### src/rtl/traffic_light_pkg.sv
// Shared encodings, phase/state enums and fault codes for the traffic light monitor.
package traffic_light_pkg;

   localparam logic [1:0] LightRed     = 2'b00;
   localparam logic [1:0] LightYellow  = 2'b01;
   localparam logic [1:0] LightGreen   = 2'b10;
   localparam logic [1:0] LightIllegal = 2'b11;

   typedef enum logic [1:0] {
      PhNsGreen  = 2'd0,
      PhNsYellow = 2'd1,
      PhEwGreen  = 2'd2,
      PhEwYellow = 2'd3
   } phase_e;

   typedef enum logic [1:0] {
      StSync,
      StRun,
      StHold
   } mon_state_e;

   localparam logic [2:0] FaultNone        = 3'd0;
   localparam logic [2:0] FaultConflict    = 3'd1;
   localparam logic [2:0] FaultIllegal     = 3'd2;
   localparam logic [2:0] FaultBadTrans    = 3'd3;
   localparam logic [2:0] FaultStuck       = 3'd4;
   localparam logic [2:0] FaultShortYellow = 3'd5;
   localparam logic [2:0] FaultEmergency   = 3'd6;
   localparam logic [2:0] FaultRelease     = 3'd7;

   function automatic phase_e next_phase(input phase_e p);
      case (p)
         PhNsGreen:  next_phase = PhNsYellow;
         PhNsYellow: next_phase = PhEwGreen;
         PhEwGreen:  next_phase = PhEwYellow;
         default:    next_phase = PhNsGreen;
      endcase
   endfunction

   function automatic logic is_yellow(input phase_e p);
      return (p == PhNsYellow) || (p == PhEwYellow);
   endfunction

endpackage

### src/rtl/traffic_light_monitor_decode.sv
// Combinational classifier of one NS/EW light sample into phase / all-red / conflict / illegal.
module tl_pattern_decode
   import traffic_light_pkg::*;
(
   input  logic [1:0] ns_light,
   input  logic [1:0] ew_light,
   output logic [1:0] phase,
   output logic       legal,
   output logic       all_red,
   output logic       conflict,
   output logic       illegal
);

   always_comb begin
      illegal  = (ns_light == LightIllegal) || (ew_light == LightIllegal);
      all_red  = !illegal && (ns_light == LightRed) && (ew_light == LightRed);
      conflict = !illegal && (ns_light != LightRed) && (ew_light != LightRed);
      legal    = !illegal && !all_red && !conflict;
      // Only meaningful when legal: exactly one side is red.
      if (ns_light == LightRed) begin
         phase = (ew_light == LightYellow) ? PhEwYellow : PhEwGreen;
      end else begin
         phase = (ns_light == LightYellow) ? PhNsYellow : PhNsGreen;
      end
   end

endmodule

### src/rtl/traffic_light_monitor.sv
// Passive checker of a traffic-light controller's outputs: tracks phase sequence and dwell,
// emergency response, and latches the first violation as a sticky fault code.
module traffic_light_monitor
   import traffic_light_pkg::*;
#(
   parameter int unsigned GREEN_MAX  = 12,
   parameter int unsigned YELLOW_MIN = 2,
   parameter int unsigned YELLOW_MAX = 4,
   parameter int unsigned EMERG_LAT  = 1
) (
   input  logic       clk,
   input  logic       rst_n,
   input  logic       emergency,
   input  logic [1:0] ns_light,
   input  logic [1:0] ew_light,
   input  logic       clear,
   output logic       fault,
   output logic [2:0] fault_code,
   output logic [1:0] phase,
   output logic       phase_valid,
   output logic [7:0] fault_count
);

   localparam int unsigned DwellW = $clog2(GREEN_MAX + 2);
   localparam int unsigned EmergW = $clog2(EMERG_LAT + 2);
   localparam logic [DwellW-1:0] DwellSat  = DwellW'(GREEN_MAX + 1);
   localparam logic [DwellW-1:0] DwellOne  = DwellW'(1);
   localparam logic [DwellW-1:0] GreenMax  = DwellW'(GREEN_MAX);
   localparam logic [DwellW-1:0] YellowMax = DwellW'(YELLOW_MAX);
   localparam logic [DwellW-1:0] YellowMin = DwellW'(YELLOW_MIN);
   localparam logic [EmergW-1:0] EmergSat  = EmergW'(EMERG_LAT + 1);
   localparam logic [EmergW-1:0] EmergLat  = EmergW'(EMERG_LAT);

   logic [1:0] smp_phase_raw;
   logic       smp_legal, smp_all_red, smp_conflict, smp_illegal;
   phase_e     smp_phase;

   mon_state_e        state_q, state_d;
   phase_e            phase_q, phase_d;
   logic [DwellW-1:0] dwell_q, dwell_d, dwell_inc;
   logic [EmergW-1:0] emerg_cnt_q, emerg_cnt_d, rel_cnt_q, rel_cnt_d;
   logic              armed_q, armed_d;
   logic              chk_trans, chk_short, chk_stuck, chk_emerg, chk_release, any_fire;
   logic [2:0]        new_code;

   tl_pattern_decode u_decode (
      .ns_light (ns_light),
      .ew_light (ew_light),
      .phase    (smp_phase_raw),
      .legal    (smp_legal),
      .all_red  (smp_all_red),
      .conflict (smp_conflict),
      .illegal  (smp_illegal)
   );

   assign smp_phase = phase_e'(smp_phase_raw);
   assign phase     = phase_q;

   always_comb begin
      emerg_cnt_d = '0;
      if (emergency && !smp_all_red) begin
         emerg_cnt_d = (emerg_cnt_q == EmergSat) ? EmergSat : emerg_cnt_q + 1'b1;
      end
      // Release timer only runs once an emergency has been seen, so a power-up all-red is benign.
      armed_d   = armed_q | emergency;
      rel_cnt_d = '0;
      if (!emergency && armed_q) begin
         rel_cnt_d = (rel_cnt_q == EmergSat) ? EmergSat : rel_cnt_q + 1'b1;
      end

      dwell_inc = (dwell_q == DwellSat) ? DwellSat : dwell_q + 1'b1;
      state_d   = state_q;
      phase_d   = phase_q;
      dwell_d   = dwell_q;
      chk_trans = 1'b0;
      chk_short = 1'b0;
      chk_stuck = 1'b0;

      unique case (state_q)
         StSync: begin
            if (smp_legal) begin
               state_d = StRun;
               phase_d = smp_phase;
               dwell_d = DwellOne;
            end
         end
         StRun, StHold: begin
            if (smp_all_red) begin
               state_d = StHold;
            end else if (smp_legal) begin
               state_d = StRun;
               phase_d = smp_phase;
               if (smp_phase == phase_q) begin
                  dwell_d   = dwell_inc;
                  chk_stuck = is_yellow(phase_q) ? (dwell_inc > YellowMax)
                                                 : (dwell_inc > GreenMax);
               end else begin
                  dwell_d = DwellOne;
                  if (smp_phase == next_phase(phase_q)) begin
                     chk_short = is_yellow(phase_q) && (dwell_q < YellowMin);
                  end else begin
                     chk_trans = 1'b1;
                  end
               end
            end
         end
         default: state_d = StSync;
      endcase

      chk_emerg   = emerg_cnt_d > EmergLat;
      chk_release = (state_q != StSync) && smp_all_red && !emergency && armed_q &&
                    (rel_cnt_d > EmergLat);

      any_fire = smp_illegal | smp_conflict | chk_emerg | chk_release |
                 chk_trans | chk_short | chk_stuck;
      if (smp_illegal)       new_code = FaultIllegal;
      else if (smp_conflict) new_code = FaultConflict;
      else if (chk_emerg)    new_code = FaultEmergency;
      else if (chk_release)  new_code = FaultRelease;
      else if (chk_trans)    new_code = FaultBadTrans;
      else if (chk_short)    new_code = FaultShortYellow;
      else if (chk_stuck)    new_code = FaultStuck;
      else                   new_code = FaultNone;
   end

   always_ff @(posedge clk or negedge rst_n) begin
      if (!rst_n) begin
         state_q     <= StSync;
         phase_q     <= PhNsGreen;
         dwell_q     <= '0;
         emerg_cnt_q <= '0;
         rel_cnt_q   <= '0;
         armed_q     <= 1'b0;
         phase_valid <= 1'b0;
         fault       <= 1'b0;
         fault_code  <= FaultNone;
         fault_count <= '0;
      end else begin
         state_q     <= state_d;
         phase_q     <= phase_d;
         dwell_q     <= dwell_d;
         emerg_cnt_q <= emerg_cnt_d;
         rel_cnt_q   <= rel_cnt_d;
         armed_q     <= armed_d;
         phase_valid <= (state_d != StSync);
         // clear yields to a same-edge violation, which then overwrites the latched code.
         if (any_fire && (!fault || clear)) begin
            fault      <= 1'b1;
            fault_code <= new_code;
         end else if (clear) begin
            fault      <= 1'b0;
            fault_code <= FaultNone;
         end
         if (any_fire && (fault_count != 8'hFF)) begin
            fault_count <= fault_count + 8'd1;
         end
      end
   end

endmodule
### config.mk
export PLATFORM = asap7
export DESIGN_NAME = traffic_light_monitor
export DESIGN_NICKNAME = d
export VERILOG_FILES = /design/src/rtl/traffic_light_pkg.sv /design/src/rtl/traffic_light_monitor_decode.sv /design/src/rtl/traffic_light_monitor.sv
export SDC_FILE = /design/constraint.sdc
export NUM_CORES = 1
export LEC_CHECK = 0
export BUFFER_PORTS_ARGS = -buffer_cell BUFx2_ASAP7_75t_R
export CORE_MARGIN = 3
export CORE_UTILIZATION = 25
export CORNER = BC
export DETAILED_ROUTE_END_ITERATION = 10
export GPL_TIMING_DRIVEN = 0
export SETUP_SLACK_MARGIN = 10.0
export SLEW_MARGIN = 20
export SYNTH_ARGS = -nofsm -noshare
export SYNTH_HDL_FRONTEND = slang
export SYNTH_SLANG_ARGS = --single-unit
### constraint.sdc
# times in ps, capacitances in fF
create_clock -name clk -period 320 [get_ports clk]
set_input_delay 80 -clock clk [delete_from_list [all_inputs] [get_ports clk]]
set_output_delay 80 -clock clk [all_outputs]
set_load 1 [all_outputs]
==> results.yml <==
run_status:
  status: "finished, final reports clean"
placement:
  dp_slack_ps: 13.7
  hpwl_microns: 356
  gp_congestion: 0.489
  placed_area_sq_um: 28.6
  io_buffers: 18
yosys:
  ys_types: 36
  ys_seq_elements: 26
  synth_area_per_cell_sq_um: 0.143
  yosysSeqAreaShare: 0.408
  yosys_warnings: 1
  synth_flop_cell: "DFFASRHQNx1"
  synthArstFlopShare: 1.00
  synthesis.area_sq_um: 24.2
  synthCells: 169
timing:
  min_period_ps: 266
  hold_slack_ps: 38.0
  fmax_mhz: 3760
  layout_setup_ws_ps: 54.1
  hold_viol: 0
  drv_slew: 0
  tightest_slew_ps: 85.3
  fin_skew_ps: 3.78
  finalSetupTns_ps: 0
  fin_crit_sh: 0.831
  timing.slew.headroom: 0.734
  finalSetupViolCount: 0
  grt_setup_unrepaired: "no"
detailed_routing:
  vias: 1571
  ant_nets: 0
  first_pass_iters: 2
  routed_wl_microns: 452
  wl_per_cell_microns: 1.58
  drt-initial-drc-count: 42
  via_per_inst: 5.49
  drc: 0
grt:
  grt_pass1_vias: 1445
  grt_pass1_wl_microns: 720
  track_usage: 0.0219
  grt_max_degree: 27
  grt_overflow: 0
critical_path:
  worstSetupEndpointType: "register"
  worst_setup_path_start_kind: "register"
  required_ps: 346
  crit-reg2reg-launch: "phase[0]$_DFFE_PN0P_"
  r2r_cells: 9
  path_buf_inv: 2
  arrival_ps: 292
  cp_max_fo: 10
  max_stage_delay_ps: 58
  crit_family: "simple AND/OR/NAND/NOR gates"
  ff2ff_setup_slack_ps: 54
  cpMaxStageDelayCell: "DFFASRHQNx1"
  path_cells: "INVx1 > AND3x1 > AO221x1 > OR4x1 > NAND2x1 > OR2x6 > BUFx12f > AND4x1 > XNOR2x1"
  worstSetupPathType: "register to register"
  r2r-end: "fault_count[4]$_DFFE_PN0P_"
floorplan:
  core.rowCount: 35
  start_util: 0.262
  die_x_microns: 15.8
  dieHeight_microns: 15.8
  io_pins: 23
  die_area_sq_um: 251
  core_area_sq_um: 92.4
cells_and_area:
  mostFrequentLayoutCells: "DFFASRHQNx1 (26), TIEHIx1 (26), INVx1 (25)"
  antenna_cells: 0
  design_area_sq_um: 28.9
  fin_util: 0.313
  syn2layout_area_growth_pct: 19.6
  layout.nets: 225
  layout-drive-gt1-share: 0.315
  nFillCells: 418
cts:
  clock_path_buffers: 2
  numCtsBuffers: 3
  cts_resized: 0
  path_clk_slew_ps: 35
  cts_max_level: 1
  postCtsSetupBuffers: 0
  cts_root_buf: "BUFx2"
  clkLatencyLatePin_ps: 38
  cts_num_sinks: 26
  cts_hold_buf: 0
  cts_tree: "built"
worst_hold_path:
  min-delay-start: "armed_q$_DFF_PN0_"
  min-delay-path-class: "register to register"
  hold-path-endpoint: "armed_q$_DFF_PN0_"
  hold_depth: 1
pwr:
  p_leak_nw: 14.7
  peakVddDrop_uv: 3840
  power_density_nw_per_um2: 16200
flow_run:
  drv_cap: 0
logic make-up after synthesis:
logic type | Yosys count | share of synthesized area
xor+xnor | 12 | 0.0809
flops | 26 | 0.408
other cells | 1 | 0.00181
buf+inv | 35 | 0.0929
simple gates | 55 | 0.224
fa+ha+maj | 1 | 0.00543
compound gates | 39 | 0.187
flip-flops by register name (all words and copies together), names as in the netlist:
register and count:
armed_q 1, dwell_q 4, emerg_cnt_q 2, fault 1, fault_code 3, fault_count 8, phase 2, phase_valid 1
rel_cnt_q 2, state_q 2
cell usage after synthesis (2+ instances only):
master / instances / share of area
DFFASRHQNx1: 26 / 0.41
INVx1: 25 / 0.045
AO21x1: 11 / 0.040
AND3x1: 10 / 0.036
NOR2x1: 10 / 0.036
NAND2x1: 7 / 0.025
OA21x2: 7 / 0.030
OR2x2: 6 / 0.022
XOR2x2: 6 / 0.040
AND2x2: 5 / 0.018
AND4x1: 5 / 0.021
AOI21x1: 5 / 0.024
AO32x1: 4 / 0.019
XNOR2x2: 4 / 0.027
BUFx2: 3 / 0.0091
BUFx3: 3 / 0.011
OAI21x1: 3 / 0.014
OR3x1: 3 / 0.011
OR4x1: 3 / 0.013
AND3x4: 2 / 0.017
AO221x1: 2 / 0.012
AOI22x1: 2 / 0.012
BUFx6f: 2 / 0.012
NAND3x1: 2 / 0.013
XNOR2x1: 2 / 0.014
worst max-delay path by stage:
stage,to,cells past startpoint,startpoint,slack (ps)
after detailed placement,fault_count[4]$_DFFE_PN0P_,10,ns_light[0],14
after CTS,fault_count[4]$_DFFE_PN0P_,9,phase[0]$_DFFE_PN0P_,53
after global routing,fault_count[4]$_DFFE_PN0P_,9,phase[0]$_DFFE_PN0P_,44
final,fault_count[4]$_DFFE_PN0P_,9,phase[0]$_DFFE_PN0P_,54
after global placement,fault_count[4]$_DFFE_PN0P_,10,ns_light[0],15
after floorplan,fault_count[4]$_DFFE_PN0P_,10,ns_light[0],25
report_power, final:
group | leakage, nW | internal [mW] | switching [mW] | total, mW
clock | 0.179 | 0.0148 | 0.0402 | 0.0550
combinational | 11.5 | 0.123 | 0.0980 | 0.221
sequential | 3.00 | 0.159 | 0.0344 | 0.194
area by class of cell:
cell class              instances  area (sq um)  area share
plain buffers                  10          1.15      0.0399
inverters                      25          1.09      0.0378
tie cells                      26          1.14      0.0394
well taps                      70          2.04      0.0706
repair buffers                 18          1.31      0.0454
flip-flops and latches         26          9.86       0.341
multi-input cells             107          12.0       0.416
clock buffers                   3         0.219     0.00757
clock inverters                 1        0.0729     0.00252
layer usage:
layer,vias up,GRT usage,wire [microns]
M2,877,0.0534,214
M3,60,0.0378,189
M4,5,0.0131,40
M6,0,0,0
M5,0,0.00272,7
M7,-,0,0
M1,629,-,-
through the flow:
step	power (mW)	std cells
2_1_floorplan	0.370	194
3_3_place_gp	0.419	282
3_5_place_dp	0.422	282
4_1_cts	0.476	286
5_1_grt	0.492	286
6_report	0.469	286
Power figures use the tool's default switching activity.
